===== src/rtl/sync_fifo_lvl.sv =====
// Single-clock FIFO with fill level, almost-full/empty thresholds, show-ahead or
// registered read data, synchronous flush and sticky overflow/underflow capture.
module sync_fifo_lvl #(
  parameter int unsigned DATA_WIDTH    = 16,
  parameter int unsigned ADDR_WIDTH    = 4,
  parameter int unsigned FWFT          = 1,
  parameter int unsigned AFULL_THRESH  = 12,
  parameter int unsigned AEMPTY_THRESH = 2
) (
  input  logic                  clk_i,
  input  logic                  reset_i,
  input  logic                  flush_i,
  input  logic                  clr_err_i,
  input  logic                  wr_en_i,
  input  logic [DATA_WIDTH-1:0] wdata_i,
  output logic                  wfull_o,
  output logic                  almost_full_o,
  input  logic                  rd_en_i,
  output logic [DATA_WIDTH-1:0] rdata_o,
  output logic                  rvalid_o,
  output logic                  rempty_o,
  output logic                  almost_empty_o,
  output logic [ADDR_WIDTH:0]   level_o,
  output logic                  overflow_o,
  output logic                  underflow_o
);

  localparam int unsigned DEPTH = 1 << ADDR_WIDTH;
  localparam int unsigned PW    = ADDR_WIDTH + 1;

  logic [DATA_WIDTH-1:0] mem_q [DEPTH];
  logic [PW-1:0]         wr_ptr_q, wr_ptr_d;
  logic [PW-1:0]         rd_ptr_q, rd_ptr_d;
  logic [PW-1:0]         level;
  logic                  full, empty, push, pop;
  logic                  ovf_q, ovf_d, udf_q, udf_d;

  // Status decodes from registered pointers only; request handling and next state.
  always_comb begin
    level    = wr_ptr_q - rd_ptr_q;
    empty    = (wr_ptr_q == rd_ptr_q);
    full     = (wr_ptr_q[ADDR_WIDTH-1:0] == rd_ptr_q[ADDR_WIDTH-1:0]) &&
               (wr_ptr_q[ADDR_WIDTH] != rd_ptr_q[ADDR_WIDTH]);
    push     = wr_en_i && !full && !flush_i;
    pop      = rd_en_i && !empty && !flush_i;
    wr_ptr_d = wr_ptr_q;
    rd_ptr_d = rd_ptr_q;
    if (flush_i) begin
      wr_ptr_d = '0;
      rd_ptr_d = '0;
    end else begin
      if (push) wr_ptr_d = wr_ptr_q + PW'(1);
      if (pop)  rd_ptr_d = rd_ptr_q + PW'(1);
    end
    // A new error in the same cycle as a clear keeps the flag set.
    ovf_d = clr_err_i ? 1'b0 : ovf_q;
    udf_d = clr_err_i ? 1'b0 : udf_q;
    if (wr_en_i && full)  ovf_d = 1'b1;
    if (rd_en_i && empty) udf_d = 1'b1;
  end

  always_ff @(posedge clk_i) begin
    if (reset_i) begin
      wr_ptr_q <= '0;
      rd_ptr_q <= '0;
      ovf_q    <= 1'b0;
      udf_q    <= 1'b0;
    end else begin
      wr_ptr_q <= wr_ptr_d;
      rd_ptr_q <= rd_ptr_d;
      ovf_q    <= ovf_d;
      udf_q    <= udf_d;
    end
  end

  // Storage array: write-only clocking, no reset.
  always_ff @(posedge clk_i) begin
    if (push && !reset_i) mem_q[wr_ptr_q[ADDR_WIDTH-1:0]] <= wdata_i;
  end

  assign wfull_o        = full;
  assign rempty_o       = empty;
  assign level_o        = level;
  assign almost_full_o  = (level >= PW'(AFULL_THRESH));
  assign almost_empty_o = (level <= PW'(AEMPTY_THRESH));
  assign overflow_o     = ovf_q;
  assign underflow_o    = udf_q;

  if (FWFT != 0) begin : g_fwft
    assign rdata_o  = mem_q[rd_ptr_q[ADDR_WIDTH-1:0]];
    assign rvalid_o = !empty;
  end else begin : g_reg
    logic [DATA_WIDTH-1:0] rdata_q, rdata_d;
    logic                  rvalid_q;

    // Popped entry appears the cycle after the accepting edge; otherwise held.
    always_comb begin
      rdata_d = rdata_q;
      if (pop) rdata_d = mem_q[rd_ptr_q[ADDR_WIDTH-1:0]];
    end

    always_ff @(posedge clk_i) begin
      if (reset_i) begin
        rdata_q  <= '0;
        rvalid_q <= 1'b0;
      end else begin
        rdata_q  <= rdata_d;
        rvalid_q <= pop;
      end
    end

    assign rdata_o  = rdata_q;
    assign rvalid_o = rvalid_q;
  end

endmodule


===== config.mk =====
export PLATFORM = ihp-sg13g2
export DESIGN_NAME = sync_fifo_lvl
export DESIGN_NICKNAME = d
export VERILOG_FILES = /design/src/rtl/sync_fifo_lvl.sv
export SDC_FILE = /design/constraint.sdc
export NUM_CORES = 1
export LEC_CHECK = 0
export ABC_CLOCK_PERIOD_IN_PS = 3300
export BUFFER_PORTS_ARGS = -buffer_cell sg13g2_buf_4
export CORE_MARGIN = 22
export CORE_UTILIZATION = 55
export DETAILED_ROUTE_END_ITERATION = 16
export PLACE_DENSITY = 0.75
export SETUP_SLACK_MARGIN = 0.15
export SLEW_MARGIN = 20
export SYNTH_ARGS = -nofsm -noshare
export SYNTH_HDL_FRONTEND = slang
export SYNTH_SLANG_ARGS = --single-unit
export TNS_END_PERCENT = 50

===== constraint.sdc =====
create_clock -name clk_i -period 3.3 [get_ports clk_i]
set_clock_uncertainty 0.05 [all_clocks]
set_input_delay 0.66 -clock clk_i [delete_from_list [all_inputs] [get_ports clk_i]]
set_output_delay 0.66 -clock clk_i [all_outputs]
set_load 0.05 [all_outputs]

===== ihp-sg13g2_excerpts/config.mk =====
# From ihp-sg13g2/config.mk (excerpt)
# The design's config.mk overrides what is set with ?=.
export DONT_USE_CELLS += \
sg13g2_lgcp_1 \
sg13g2_sighold \
sg13g2_slgcp_1 \
sg13g2_dfrbp_2
export IO_PLACER_V ?= Metal2
export IO_PLACER_H ?= Metal3
export MIN_ROUTING_LAYER    ?= Metal2
export MAX_ROUTING_LAYER    ?= Metal5

===== ihp-sg13g2_excerpts/tech.lef =====
# From ihp-sg13g2/lef/sg13g2_tech.lef (excerpt)
LAYER Metal2
  TYPE ROUTING ;
  DIRECTION VERTICAL ;
  PITCH 0.48 ;
  WIDTH 0.20 ;
END Metal2
LAYER Metal3
  TYPE ROUTING ;
  DIRECTION HORIZONTAL ;
  PITCH 0.42 ;
  WIDTH 0.20 ;
END Metal3
LAYER Metal4
  TYPE ROUTING ;
  DIRECTION VERTICAL ;
  PITCH 0.48 ;
  WIDTH 0.20 ;
END Metal4
LAYER Metal5
  TYPE ROUTING ;
  DIRECTION HORIZONTAL ;
  PITCH 0.42 ;
  WIDTH 0.20 ;
END Metal5
# From ihp-sg13g2/lef/sg13g2_stdcell.lef (excerpt)
SITE CoreSite
  CLASS CORE ;
  SIZE 0.48 BY 3.78 ;
END CoreSite

===== ihp-sg13g2_excerpts/setRC.tcl =====
# From ihp-sg13g2/setRC.tcl (excerpt)
# kohm/um and pF/um, for estimates until the routed wires are extracted.
set_layer_rc -layer Metal2 -resistance 2.53519E-03 -capacitance 1.69121E-04
set_layer_rc -layer Metal3 -resistance 1.54329E-03 -capacitance 1.82832E-04
set_layer_rc -layer Metal4 -resistance 6.31424E-04 -capacitance 1.66454E-04
set_layer_rc -layer Metal5 -resistance 6.84051E-04 -capacitance 8.57431E-05
set_wire_rc -signal -resistance 2.07259E-03 -capacitance 1.73072E-04
set_wire_rc -clock -resistance 2.48603E-03 -capacitance 1.44812E-04

===== ihp-sg13g2_excerpts/cells.lib =====
/* Parts of the Liberty data used for synthesis and timing (excerpt, values as in the source).
   Cells: for some kinds of gate, the type with the most instances after synthesis (run 1). Some
   cells of the worst setup path after layout (run 1) are included. Some of that path's arcs have
   their delay table, with only the index points near the path's slews and loads. Of an arc's
   conditions, only those that set its delay on the path are kept. Other cells, attributes and
   tables are omitted. */
/* ihp-sg13g2/lib/sg13g2_stdcell_typ_1p20V_25C.lib */
library (sg13g2_stdcell_typ_1p20V_25C) {
  delay_model : table_lookup;
  capacitive_load_unit (1,pf);
  leakage_power_unit : "1pW";
  time_unit : "1ns";
  voltage_unit : "1V";
  input_threshold_pct_fall : 50;
  input_threshold_pct_rise : 50;
  nom_temperature : 25;
  nom_voltage : 1.2;
  output_threshold_pct_fall : 50;
  output_threshold_pct_rise : 50;
  slew_lower_threshold_pct_fall : 20;
  slew_lower_threshold_pct_rise : 20;
  slew_upper_threshold_pct_fall : 80;
  slew_upper_threshold_pct_rise : 80;
  operating_conditions (sg13g2_stdcell_typ_1p20V_25C) {
    process : 1;
    temperature : 25;
    voltage : 1.2;
  }
  lu_table_template (TIMING_DELAY_7x7ds1) {
    variable_1 : input_net_transition;
    variable_2 : total_output_net_capacitance;
  }
  cell (sg13g2_buf_1) {
    area : 7.2576;
    cell_leakage_power : 110.317;
    pin (X) {
      direction : "output";
      function : "A";
      max_capacitance : 0.3;
    }
    pin (A) {
      direction : "input";
      capacitance : 0.00226339;
    }
  }
  cell (sg13g2_buf_4) {
    area : 14.5152;
    pin (X) {
      direction : "output";
      function : "A";
      max_capacitance : 1.2;
      timing () {
        related_pin : "A";
        timing_sense : positive_unate;
        timing_type : combinational;
        cell_fall (TIMING_DELAY_7x7ds1) {
          index_1 ("0.0186, 0.0966");
          index_2 ("0.001, 0.0936");
          values ( \
            "0.0624446, 0.126646", \
            "0.0998451, 0.165055" \
          );
        }
      }
    }
    pin (A) {
      direction : "input";
      capacitance : 0.00370215;
    }
  }
  cell (sg13g2_dfrbpq_1) {
    area : 48.9888;
    cell_leakage_power : 510.516;
    pin (Q) {
      direction : "output";
      function : "IQ";
      max_capacitance : 0.3;
      timing () {
        related_pin : "CLK";
        timing_sense : non_unate;
        timing_type : rising_edge;
        cell_rise (TIMING_DELAY_7x7ds1) {
          index_1 ("0.0186, 0.0966, 0.174");
          index_2 ("0.039, 0.0648");
          values ( \
            "0.264872, 0.336742", \
            "0.303134, 0.374646", \
            "0.328671, 0.400172" \
          );
        }
      }
    }
    pin (CLK) {
      direction : "input";
      capacitance : 0.00276968;
    }
    pin (D) {
      direction : "input";
      capacitance : 0.00141962;
    }
    pin (RESET_B) {
      direction : "input";
      capacitance : 0.00508666;
    }
    ff (IQ,IQN) {
      clear : "RESET_B'";
      clocked_on : "CLK";
      next_state : "D";
    }
  }
  cell (sg13g2_mux2_1) {
    area : 18.144;
    cell_leakage_power : 246.339;
    pin (X) {
      direction : "output";
      function : "(!S*A0)+(S*A1)";
      max_capacitance : 0.3;
    }
    pin (A0) {
      direction : "input";
      capacitance : 0.00278055;
    }
    pin (A1) {
      direction : "input";
      capacitance : 0.00288461;
    }
    pin (S) {
      direction : "input";
      capacitance : 0.00505031;
    }
  }
  cell (sg13g2_mux4_1) {
    area : 38.1024;
    pin (X) {
      direction : "output";
      function : "(A0*(!S0*!S1))+(A1*(S0*!S1))+(A2*(!S0*S1))+(A3*(S0*S1))";
      max_capacitance : 0.3;
      timing () {
        related_pin : "A2";
        timing_sense : positive_unate;
        timing_type : combinational;
        cell_fall (TIMING_DELAY_7x7ds1) {
          index_1 ("0.0186, 0.0966");
          index_2 ("0.001, 0.0234, 0.039");
          values ( \
            "0.169884, 0.250933, 0.290518", \
            "0.201829, 0.282889, 0.322916" \
          );
        }
      }
      timing () {
        related_pin : "S0";
        timing_sense : negative_unate;
        timing_type : combinational;
        when : "(A2 * !A3 * S1)";
        cell_fall (TIMING_DELAY_7x7ds1) {
          index_1 ("0.174, 0.3294, 0.6408");
          index_2 ("0.001, 0.0234, 0.039");
          values ( \
            "0.259685, 0.3404, 0.380296", \
            "0.296848, 0.377372, 0.417106", \
            "0.352369, 0.433161, 0.472763" \
          );
        }
      }
    }
    pin (A0) {
      direction : "input";
      capacitance : 0.0027824;
    }
    pin (A1) {
      direction : "input";
      capacitance : 0.00275974;
    }
    pin (A2) {
      direction : "input";
      capacitance : 0.00278105;
    }
    pin (A3) {
      direction : "input";
      capacitance : 0.00284281;
    }
    pin (S0) {
      direction : "input";
      capacitance : 0.00824878;
    }
    pin (S1) {
      direction : "input";
      capacitance : 0.00501805;
    }
  }
  cell (sg13g2_nor2_1) {
    area : 7.2576;
    cell_leakage_power : 82.9235;
    pin (Y) {
      direction : "output";
      function : "!(A+B)";
      max_capacitance : 0.3;
    }
    pin (A) {
      direction : "input";
      capacitance : 0.00304068;
    }
    pin (B) {
      direction : "input";
      capacitance : 0.00291906;
    }
  }
}

# Yosys cells after proc, flatten, opt, wreduce, memory -nomap -nowiden
# Memories as Yosys holds them, arrays and structs flattened. A register that Yosys moved wholly into a read port is not among the register bits.
# Cells that the tools add are included.
dict set report totals {
  register_bits 12
  ram_bits 256
  in_bits 22
  out_inout_bits 28
  elab_cells 35
  n_memories 1
}
dict set report op_classes {
  n_addsub 3
  magnitude_cmp 2
  eq_ne 3
  mux 7
  n_reduce_logical 15
}
# memory depth word_bits rd rd_ports_with_merged_regs write_ports line
set memory_table {}
lappend memory_table {mem_q 16 16 1 1 1 31} ;# logic [DATA_WIDTH-1:0] mem_q [DEPTH];
# cell n
set op_table {}
lappend op_table {{5-bit by 1-bit adder with 5-bit output (second input constant)} 2}
lappend op_table {{1-bit logical AND} 8}
lappend op_table {{4-bit 2-to-1 mux} 2}
lappend op_table {{5-bit == test} 1}
lappend op_table {{5-bit by 4-bit greater-or-equal comparator with 1-bit output (second input constant)} 1}
lappend op_table {{5-bit by 2-bit <= comparator with 1-bit output (second input constant)} 1}
lappend op_table {{1-bit 2-to-1 mux} 5}
lappend op_table {{5-bit subtractor} 1}
lappend op_table {{4-bit == test} 1}
lappend op_table {{1-bit zero test} 4}
lappend op_table {{2-bit nonzero test} 2}
lappend op_table {{2-bit OR reduction} 1}
lappend op_table {{1-bit != test} 1}

# Longest topological paths before layout
# Gate-level depths: netlist (run 1).
dict set report depth {
  ltp_word 8
  ltp_mapped 12
  depth_no_buf 6
}

# Worst setup path before layout (run 1)
# No wires, ideal clock.
dict set report synth_path {
  kind {register to output}
  startpoint {register wr_ptr_q[0]}
  endpoint {output port almost_empty_o}
  t_arrival_ps 1414
  required_time_ps 2590
  setup_slack_ps 1176
  path_stages_with_launch 8
  path_buffers 1
  cell_sequence {dfrbpq_1 buf_2 nor2b_1 a221oi_1 nor2_1 xor2_1 a221oi_1 nor3_1}
}
dict set report synth_between {
  elab_chain_len 2
}
# item line
set synth_lines {}
lappend synth_lines {{from (decl)} 32} ;# logic [PW-1:0] wr_ptr_q, wr_ptr_d;
lappend synth_lines {{from (signal assigned)} 69} ;# wr_ptr_q <= wr_ptr_d;
lappend synth_lines {{5-bit subtractor} 40} ;# level = wr_ptr_q - rd_ptr_q;
lappend synth_lines {{5-bit by 2-bit <= comparator with 1-bit output} 85} ;# assign almost_empty_o = (level <= PW'(AEMPTY_THRESH));
lappend synth_lines {{to (decl)} 22} ;# output logic almost_empty_o,
# No other way between the ends.

# Use of the excerpt's cells after synthesis (run 1)
# cell_type n area_um2
set synth_cells_by_type {}
lappend synth_cells_by_type {dfrbpq_1 272 13325.0}
lappend synth_cells_by_type {mux2_1 256 4644.9}
lappend synth_cells_by_type {mux4_1 80 3048.2}
lappend synth_cells_by_type {buf_1 55 399.2}
lappend synth_cells_by_type {nor2_1 21 152.4}
lappend synth_cells_by_type {buf_4 7 101.6}
lappend synth_cells_by_type {{types not in the excerpt (30)} 136 1935.9}
lappend synth_cells_by_type {{all cells} 827 23607.1}

# Slew, load and delay along the final worst setup path (run 1)
# With extracted wires. A load is pins plus wire; the timer also models wire resistance, so a delay can differ from the table's value at that load.
dict set report layout_launch {
  kind {register to output}
  launch_clk_at_ns 0.3015
}
# cell_type arc edges input_wire_delay_ns input_slew_ns fanout output_load_pF cell_delay_ns
set layout_path_arcs {}
lappend layout_path_arcs {dfrbpq_1 {CLK -> Q} {rise -> rise} 0.0000 0.0246 5 0.0450 0.2835}
lappend layout_path_arcs {buf_1 {A -> X} {rise -> rise} 0.0018 0.1872 7 0.0653 0.2894}
lappend layout_path_arcs {buf_1 {A -> X} {rise -> rise} 0.0022 0.2700 8 0.0818 0.3521}
lappend layout_path_arcs {mux4_1 {S0 -> X} {rise -> fall} 0.0021 0.3362 1 0.0094 0.3282}
lappend layout_path_arcs {mux4_1 {A2 -> X} {fall -> fall} 0.0002 0.0617 1 0.0135 0.2327}
lappend layout_path_arcs {buf_4 {A -> X} {fall -> fall} 0.0003 0.0763 1 0.0565 0.1282}
dict set report layout_path_end {
  t_arrival_ns 1.9232
  required_time_ns 2.5900
  setup_slack_ns 0.6668
}

==> flow_metrics.env, run 1 <==
export IMPL_ys_ff_latch=272
export IMPL_crit_path_end_kind="output pin"
export IMPL_criticalPathCategory="register to output pin"
export IMPL_grt_max_degree=9
export IMPL_drv_fanout=0
export IMPL_cts_num_sinks=272
export IMPL_cts_buffers=43
export IMPL_drv_cap=0
export IMPL_avgViaCountPerCell=5.91
export IMPL_wire_per_inst_um=33.8
export IMPL_finalCritPeriodShare_pct=79.8
export IMPL_worst_pin_slew_ns=0.759
export IMPL_relSlewSlack_pct=69.7
export IMPL_vias=7077
export IMPL_nNetsFinal=1215
export IMPL_rows=54
export IMPL_antenna_left=0
export IMPL_crit_arrival_ns=1.92
export IMPL_multiInputGateArea_um2=8930
export IMPL_start_util_pct=55.9
export IMPL_clk_pin_slew_worst_paths_ns=0.02
export IMPL_r2r_setup_slack_ns=1.09
export IMPL_cts_root_buffer="buf_8"
export IMPL_grtUsageTotal_pct=8.69
export IMPL_drive_above_1_share_pct=9.69
export IMPL_tap_cells=0
export IMPL_synthCells=827
export IMPL_dp_cells=1148
export IMPL_postCtsSetupBuffers=0
export IMPL_ios=50
export IMPL_reg2regPathDepth=7
export IMPL_insertion_delay_ns=0.30
export IMPL_drt_wl_total_mm=40.4
export IMPL_synth_cell_types=36
export IMPL_postCtsHoldBufs=0
export IMPL_dr_first_iter_drc_count=386
export IMPL_overflow=0
export IMPL_most_common_layout_cells="dfrbpq_1 (272), tiehi (272), mux2_1 (256), buf_1 (92), mux4_1 (80)"
export IMPL_setup_violations=0
export IMPL_worst_slack_ns=0.667
export IMPL_path_max_fanout=8
export IMPL_ys_seq_area_share_pct=56.4
export IMPL_final_cells=1197
export IMPL_grt_antenna_before_repair=0
export IMPL_p_total_mw=7.92
export IMPL_grt_pass1_vias=8077
export IMPL_seq_area_um2=13300
export IMPL_ys_warn_count=1
export IMPL_worstPathRequired_ns=2.59
export IMPL_dr_pass1_iters=4
export IMPL_holdPathStages=1
export IMPL_cp_start_kind="register"
export IMPL_drc=0
export IMPL_area_growth_syn_to_layout_pct=17.4
export IMPL_min_path_type="register to register"
export IMPL_syn_mean_instance_area_um2=28.5
export IMPL_rr_endpoint="mem_q[12][3]"
export IMPL_cts_tree="built"
export IMPL_fin_tns_setup_ns=0
export IMPL_p_leak_nw=1100
export IMPL_routabilityCongestion=0.497
export IMPL_worstReg2RegStart="wr_ptr_q[2]"
export IMPL_dieArea_um2=63100
export IMPL_rsz0062_at_grt="false"
export IMPL_core_um2=42200
export IMPL_finalMaxSlewViolations=0
export IMPL_power_density_nw_per_um2=286
export IMPL_post_route_util_pct=65.6
export IMPL_clockBufferDepth=3
export IMPL_fillers=1860
export IMPL_whs_endpoint="mem_q[14][8]"
export IMPL_synth_area_um2=23600
export IMPL_preCtsSetupSlack_ns=0.950
export IMPL_status="finished, final reports clean"
export IMPL_grt_pass1_wl_mm=61.6
export IMPL_dp_hpwl_mm=29.8
export IMPL_final_hold_violation_count=0
export IMPL_fmax_mhz=380
export IMPL_min_period_ns=2.63
export IMPL_ctsResizeCount=0
export IMPL_die_x_um=251
export IMPL_diodes=0
export IMPL_numPortBuffers=49
export IMPL_h_tree_depth=3
export IMPL_die_y_um=251
export IMPL_max_vdd_ir_drop_mv=2.86
export IMPL_worstHoldStart="mem_q[14][8]"
## cell usage after synthesis, drive strengths merged
| cell | count | share of area [%] |
|---|---|---|
| and4 | 2 | 0.12 |
| nand3b | 1 | 0.054 |
| or2 | 4 | 0.15 |
| mux2 | 256 | 20 |
| a22oi | 2 | 0.092 |
| nand2b | 5 | 0.22 |
| mux4 | 80 | 13 |
| xnor2 | 14 | 0.86 |
| or3 | 2 | 0.11 |
| nor2b | 7 | 0.30 |
| a21oi | 5 | 0.22 |
| nor2 | 24 | 0.78 |
| a221oi | 5 | 0.31 |
| nand4 | 3 | 0.14 |
| nor3 | 6 | 0.23 |
| nor4 | 5 | 0.42 |
| buf | 97 | 5.6 |
| xor2 | 6 | 0.37 |
| and2 | 5 | 0.20 |
| nand2 | 9 | 0.28 |
| o21ai | 5 | 0.19 |
| inv | 6 | 0.14 |
| a21o | 1 | 0.054 |
| tiehi | 1 | 0.031 |
| nand3 | 4 | 0.15 |
| dfrbpq | 272 | 56 |
## critical path, cell delays in order (launching register included)
cell and delay (ns):
dfrbpq_1 0.28, buf_1 0.29, buf_1 0.35, mux4_1 0.33, mux4_1 0.23, buf_4 0.13
## kinds of logic (layout without fill, tap and decap cells)
family                 Yosys count  count (layout)  synth area share (%)
flip-flops                     272             272                  56.4
buffers and inverters          103             202                  5.70
multiplexers                   336             336                  32.6
XOR/XNOR                        20              20                  1.23
AO/OA/AOI/OAI                   18              18                 0.860
AND/OR/NAND/NOR                 77              77                  3.15
other                            1             272                0.0307
## metrics by stage
stage	hold WS (ns)	cell area, um2
6_report	0.264	27700
5_1_grt	0.271	27700
4_1_cts	0.267	27700
3_5_place_dp	0.260	25700
3_3_place_gp	0.258	25700
2_1_floorplan	0.248	25600
## registers in the layout (all words and copies together), names as in the netlist, named ones only
| register | flops |
|---|---|
| rd_ptr_q | 5 |
| mem_q | 256 |
| wr_ptr_q | 5 |
| overflow_o | 1 |
| underflow_o | 1 |
## area by class of cell
cell class / count / share of cell area, %
Sequential cell: 272 / 48.1
Timing Repair Buffer: 147 / 5.17
Multi-Input combinational cell: 451 / 32.2
Clock buffer: 49 / 7.31
Inverter: 6 / 0.118
Tie cell: 272 / 7.12
## per-layer routing
layer / wire (um) / vias to the layer above / GRT usage, % / part of all wire, %
Metal1: - / 3785 / - / -
Metal2: 21100 / 3242 / 20.9 / 52
Metal3: 18800 / 50 / 14.5 / 46
Metal4: 576 / 0 / 0 / 1.4
Metal5: 0 / - / 0 / 0
## where the power goes
group | internal (mW) | switching, mW
combinational | 0.173 | 0.207
sequential | 4.57 | 0.0298
clock | 1.95 | 0.980
total | 6.70 | 1.22
## how the worst max path moves through the flow
stage | to | from | cells past startpoint
final | rdata_o[11] | register | 5
after floorplan | almost_empty_o | wr_ptr_q[0] | 7
after detailed placement | rdata_o[11] | register | 5
after CTS | rdata_o[11] | register | 5
after global placement | rdata_o[11] | register | 5
after global routing | rdata_o[11] | register | 5
Power figures use the tool's default switching activity.
==> inputs of run 2 (changes only) <==
ABC_CLOCK_PERIOD_IN_PS = 2550   (was 3300)
clock period = 2.55 ns   (was 3.3 ns; I/O delays follow)
==> flow_metrics.env, run 2 (synthesis results as in run 1) <==
export IMPL_setup_violations=0
export IMPL_drive_above_1_share_pct=11.6
export IMPL_holdPathStages=1
export IMPL_grtUsageTotal_pct=8.68
export IMPL_status="finished, final reports clean"
export IMPL_dp_hpwl_mm=30.2
export IMPL_multiInputGateArea_um2=8930
export IMPL_start_util_pct=55.9
export IMPL_cts_root_buffer="buf_8"
export IMPL_critPathMaxStageDelay_ns=0.26
export IMPL_routabilityCongestion=0.491
export IMPL_grt_pass1_wl_mm=61.6
export IMPL_fillers=1835
export IMPL_min_period_ns=2.22
export IMPL_rsz0062_at_grt="true"
export IMPL_clockBufferDepth=3
export IMPL_tap_cells=0
export IMPL_slowest_stage="dfrbpq_1"
export IMPL_area_growth_syn_to_layout_pct=18.1
export IMPL_finalMaxSlewViolations=0
export IMPL_die_y_um=251
export IMPL_seq_area_um2=13300
export IMPL_worstPathRequired_ns=1.99
export IMPL_die_x_um=251
export IMPL_crit_arrival_ns=1.66
export IMPL_path_max_fanout=8
export IMPL_routed_wl_metal3_mm=17.9
export IMPL_p_leak_nw=1090
export IMPL_worst_pin_slew_ns=0.634
export IMPL_crit_path_end_kind="output pin"
export IMPL_insertion_delay_ns=0.31
export IMPL_rows=54
export IMPL_cp_common_cell="a221oi_1"
export IMPL_wl_metal2_mm=22.1
export IMPL_fin_tns_setup_ns=0
export IMPL_avgViaCountPerCell=6.03
export IMPL_fmax_mhz=450
export IMPL_min_path_type="register to register"
export IMPL_core_um2=42200
export IMPL_grt_antenna_before_repair=0
export IMPL_largest_reg_flops=256
export IMPL_route_metal4_wl_um=465
export IMPL_most_common_layout_cells="dfrbpq_1 (272), tiehi (272), mux2_1 (256), mux4_1 (80), buf_1 (75)"
export IMPL_drt_wl_total_mm=40.6
export IMPL_vias=7256
export IMPL_criticalPathCategory="register to output pin"
export IMPL_final_hold_violation_count=0
export IMPL_dr_first_iter_drc_count=368
export IMPL_h_tree_depth=3
export IMPL_nNetsFinal=1221
export IMPL_diodes=0
export IMPL_cts_buffers=43
export IMPL_reg2regPathDepth=7
export IMPL_finalCritPeriodShare_pct=87.1
export IMPL_grt_max_degree=9
export IMPL_antenna_left=0
export IMPL_postCtsSetupBuffers=0
export IMPL_postCtsHoldBufs=0
export IMPL_clk_pin_slew_worst_paths_ns=0.03
export IMPL_overflow=0
export IMPL_dieArea_um2=63100
export IMPL_drv_fanout=0
export IMPL_power_density_nw_per_um2=368
export IMPL_max_vdd_ir_drop_mv=8.08
export IMPL_drc=0
export IMPL_dr_pass1_iters=4
export IMPL_ctsResizeCount=0
export IMPL_cp_start_kind="register"
export IMPL_ios=50
export IMPL_relSlewSlack_pct=74.7
export IMPL_highest_layer="Metal5"
export IMPL_hold_slack_ns=0.264
export IMPL_path_cells="nor2b_1 > a221oi_1 > nor2_1 > xor2_1 > a221oi_1 > nor3_1 > buf_4"
export IMPL_cts_num_sinks=272
export IMPL_numPortBuffers=49
export IMPL_drv_cap=0
export IMPL_cts_tree="built"
export IMPL_grt_pass1_vias=8166
export IMPL_wire_per_inst_um=33.7
[run 2: cell types whose count changed in the layout (fill, tap and decap cells not counted), sizes merged]
cell,previous run,this run
buf,196,202
[run 2: path summary, 6_finish.rpt]
path                                    from              to  slack [ns]
worst min register to register  mem_q[10][0]    mem_q[10][0]        0.26
worst max-delay path             rd_ptr_q[0]  almost_empty_o        0.33
worst min-delay path            mem_q[10][0]    mem_q[10][0]        0.26
worst max register to register   wr_ptr_q[2]    mem_q[0][15]        0.40
[run 2: final cells by class]
class / count / share of cell area [%]
sequential: 272 / 47.8
tie: 272 / 7.08
timing repair buffer: 153 / 5.70
clock buffer: 49 / 7.27
multi-input combinational: 451 / 32.0
inverter: 6 / 0.117
[run 2: worst max-delay path: cells and delay by family (launching register included)]
kind,cells,cell delay (ns)
and+or+nand+nor,3,0.55
DFF,1,0.26
AOI/OAI and AO/OA,2,0.23
buffers and inverters,1,0.16
xor gates and xnor gates,1,0.15
[run 2: through the flow]
stage	instances	utilization [%]	setup slack [ns]	area, um2	power (mW)
2_1_floorplan	1098	-	0.576	25600	6.34
3_3_place_gp	1154	61.2	0.399	25800	6.50
3_5_place_dp	1154	61.2	0.369	25800	6.50
4_1_cts	1203	66.0	0.221	27900	10.3
5_1_grt	1203	66.0	0.141	27900	10.5
6_report	1203	66.0	0.328	27900	10.3
[run 2: report_power, final]
group	switching [mW]	internal (mW)	total (mW)
registers	0.0398	5.92	5.96
logic	0.274	0.225	0.499
clock network	1.28	2.53	3.80
[run 2: metal layers]
layer	global-route usage, %	vias to the layer above
Metal1	-	3803
Metal2	21.4	3382
Metal3	14.0	69
Metal4	0.140	2
Metal5	0	-
==> inputs of run 3 (changes only) <==
RECOVER_POWER = 25   (was default)
==> flow_metrics.env, run 3 (synthesis results as in run 1) <==
export IMPL_power_density_nw_per_um2=369
export IMPL_highest_layer="Metal4"
export IMPL_antenna_left=0
export IMPL_r2r_setup_slack_ns=0.32
export IMPL_rr_endpoint="mem_q[13][11]"
export IMPL_relSlewSlack_pct=73.7
export IMPL_clockPowerShare_pct=37.1
export IMPL_worstReg2RegStart="wr_ptr_q[2]"
export IMPL_slowest_stage="nor2_1"
export IMPL_clockBufferDepth=3
export IMPL_endpoint="mem_q[13][11]"
export IMPL_grt_max_degree=9
export IMPL_routed_wl_metal3_mm=18.1
export IMPL_worst_slack_ns=0.321
export IMPL_dr_first_iter_drc_count=365
export IMPL_critPathMaxStageDelay_ns=0.52
export IMPL_reg2regPathDepth=7
export IMPL_ctsResizeCount=0
export IMPL_fmax_mhz=449
export IMPL_grtUsageTotal_pct=8.68
export IMPL_drv_cap=0
export IMPL_crit_arrival_ns=2.36
export IMPL_cts_num_sinks=272
export IMPL_vias=7243
export IMPL_drv_fanout=0
export IMPL_p_int_mw=8.67
export IMPL_dieArea_um2=63100
export IMPL_swShare_pct=15.5
export IMPL_final_hold_violation_count=0
export IMPL_status="finished, final reports clean"
export IMPL_route_metal4_wl_um=415
export IMPL_avgViaCountPerCell=6.02
export IMPL_finalCritPeriodShare_pct=87.4
export IMPL_wire_per_inst_um=33.8
export IMPL_path_cells="xnor2_1 > and4_1 > and2_1 > or3_1 > nor2_1 > buf_4 > mux2_1"
export IMPL_dp_hpwl_mm=30.2
export IMPL_rsz0062_at_grt="true"
export IMPL_dr_pass1_iters=4
export IMPL_p_comb_share_pct=4.8
export IMPL_h_tree_depth=3
export IMPL_postCtsHoldBufs=0
export IMPL_seq_area_um2=13300
export IMPL_die_x_um=251
export IMPL_core_um2=42200
export IMPL_preCtsSetupSlack_ns=0.369
export IMPL_min_path_type="register to register"
export IMPL_setup_violations=0
export IMPL_tap_cells=0
export IMPL_cts_root_buffer="buf_8"
export IMPL_grt_pass1_vias=8166
export IMPL_power_switching_mw=1.59
export IMPL_drc=0
export IMPL_criticalPathCategory="register to register"
export IMPL_multiInputGateArea_um2=8900
export IMPL_numPortBuffers=49
export IMPL_grt_pass1_wl_mm=61.6
export IMPL_min_period_ns=2.23
export IMPL_cp_start_kind="register"
export IMPL_rows=54
export IMPL_ios=50
export IMPL_insertion_delay_ns=0.31
export IMPL_fillers=1840
export IMPL_worstPathRequired_ns=2.69
export IMPL_routabilityCongestion=0.491
export IMPL_area_growth_syn_to_layout_pct=17.8
export IMPL_die_y_um=251
export IMPL_diodes=0
export IMPL_finalMaxSlewViolations=0
export IMPL_path_max_fanout=8
export IMPL_largest_reg_flops=256
export IMPL_critPathLaunch="wr_ptr_q[2]"
export IMPL_postCtsSetupBuffers=0
export IMPL_nNetsFinal=1221
export IMPL_most_common_layout_cells="dfrbpq_1 (272), tiehi (272), mux2_1 (256), buf_1 (82), mux4_1 (80)"
export IMPL_drt_wl_total_mm=40.6
export IMPL_fin_tns_setup_ns=0
export IMPL_pwr_share_seq_pct=58.1
export IMPL_clk_pin_slew_worst_paths_ns=0.03
export IMPL_wl_metal2_mm=22.1
export IMPL_grt_antenna_before_repair=0
export IMPL_cts_tree="built"
export IMPL_start_util_pct=55.9
export IMPL_crit_path_end_kind="register"
export IMPL_max_vdd_ir_drop_mv=8.05
export IMPL_cts_buffers=43
export IMPL_overflow=0
export IMPL_drive_above_1_share_pct=10.4
export IMPL_worst_pin_slew_ns=0.660
export IMPL_p_leak_nw=1100
-- run 3: cell type report --
class,instances,share of cell area (%)
sequential,272,47.9
multi-input combinational,451,32.0
clock buffer,49,7.29
tie,272,7.10
timing repair buffer,153,5.59
inverter,6,0.117
-- run 3: worst min path at each step --
stage / startpoint / to / slack, ns / cells after the start
2_1_floorplan: mem_q[12][10] / mem_q[12][10] / 0.25 / 1
3_3_place_gp: mem_q[0][12] / mem_q[0][12] / 0.26 / 1
3_5_place_dp: mem_q[4][9] / mem_q[4][9] / 0.26 / 1
4_1_cts: mem_q[10][0] / mem_q[10][0] / 0.27 / 1
5_1_grt: mem_q[4][9] / mem_q[4][9] / 0.27 / 1
6_report: mem_q[10][0] / mem_q[10][0] / 0.26 / 1
-- run 3: layer usage --
layer / track usage (%) / up-vias
Metal1: - / 3804
Metal2: 21.4 / 3373
Metal3: 14.0 / 66
Metal4: 0.140 / 0
Metal5: 0 / -
-- run 3: power groups by stage --
stage / sequential, mW / clock (mW) / combinational [mW]
floorplan: 5.99 / 0 / 0.348
global placement: 6.00 / 0 / 0.493
detailed placement: 6.01 / 0 / 0.495
CTS: 5.96 / 3.82 / 0.498
global route: 5.97 / 3.96 / 0.537
finish: 5.96 / 3.80 / 0.497
-- run 3: worst max-delay path, delay by kind of cell, from the launching register on --
family / cells / cell delay [ns]
XOR/XNOR: 1 / 0.20
buffers and inverters: 1 / 0.34
flip-flops: 1 / 0.26
multiplexers: 1 / 0.19
AND/OR/NAND/NOR: 4 / 1.06
-- run 3: through the flow --
step	cells	power, mW	utilization (%)	cell area [um2]	hold slack, ns
floorplan	1098	6.34	-	25600	0.248
global placement	1154	6.50	61.2	25800	0.258
detailed placement	1154	6.50	61.2	25800	0.259
CTS	1203	10.3	66.0	27900	0.268
global route	1203	10.5	65.9	27800	0.270
finish	1203	10.3	65.9	27800	0.264
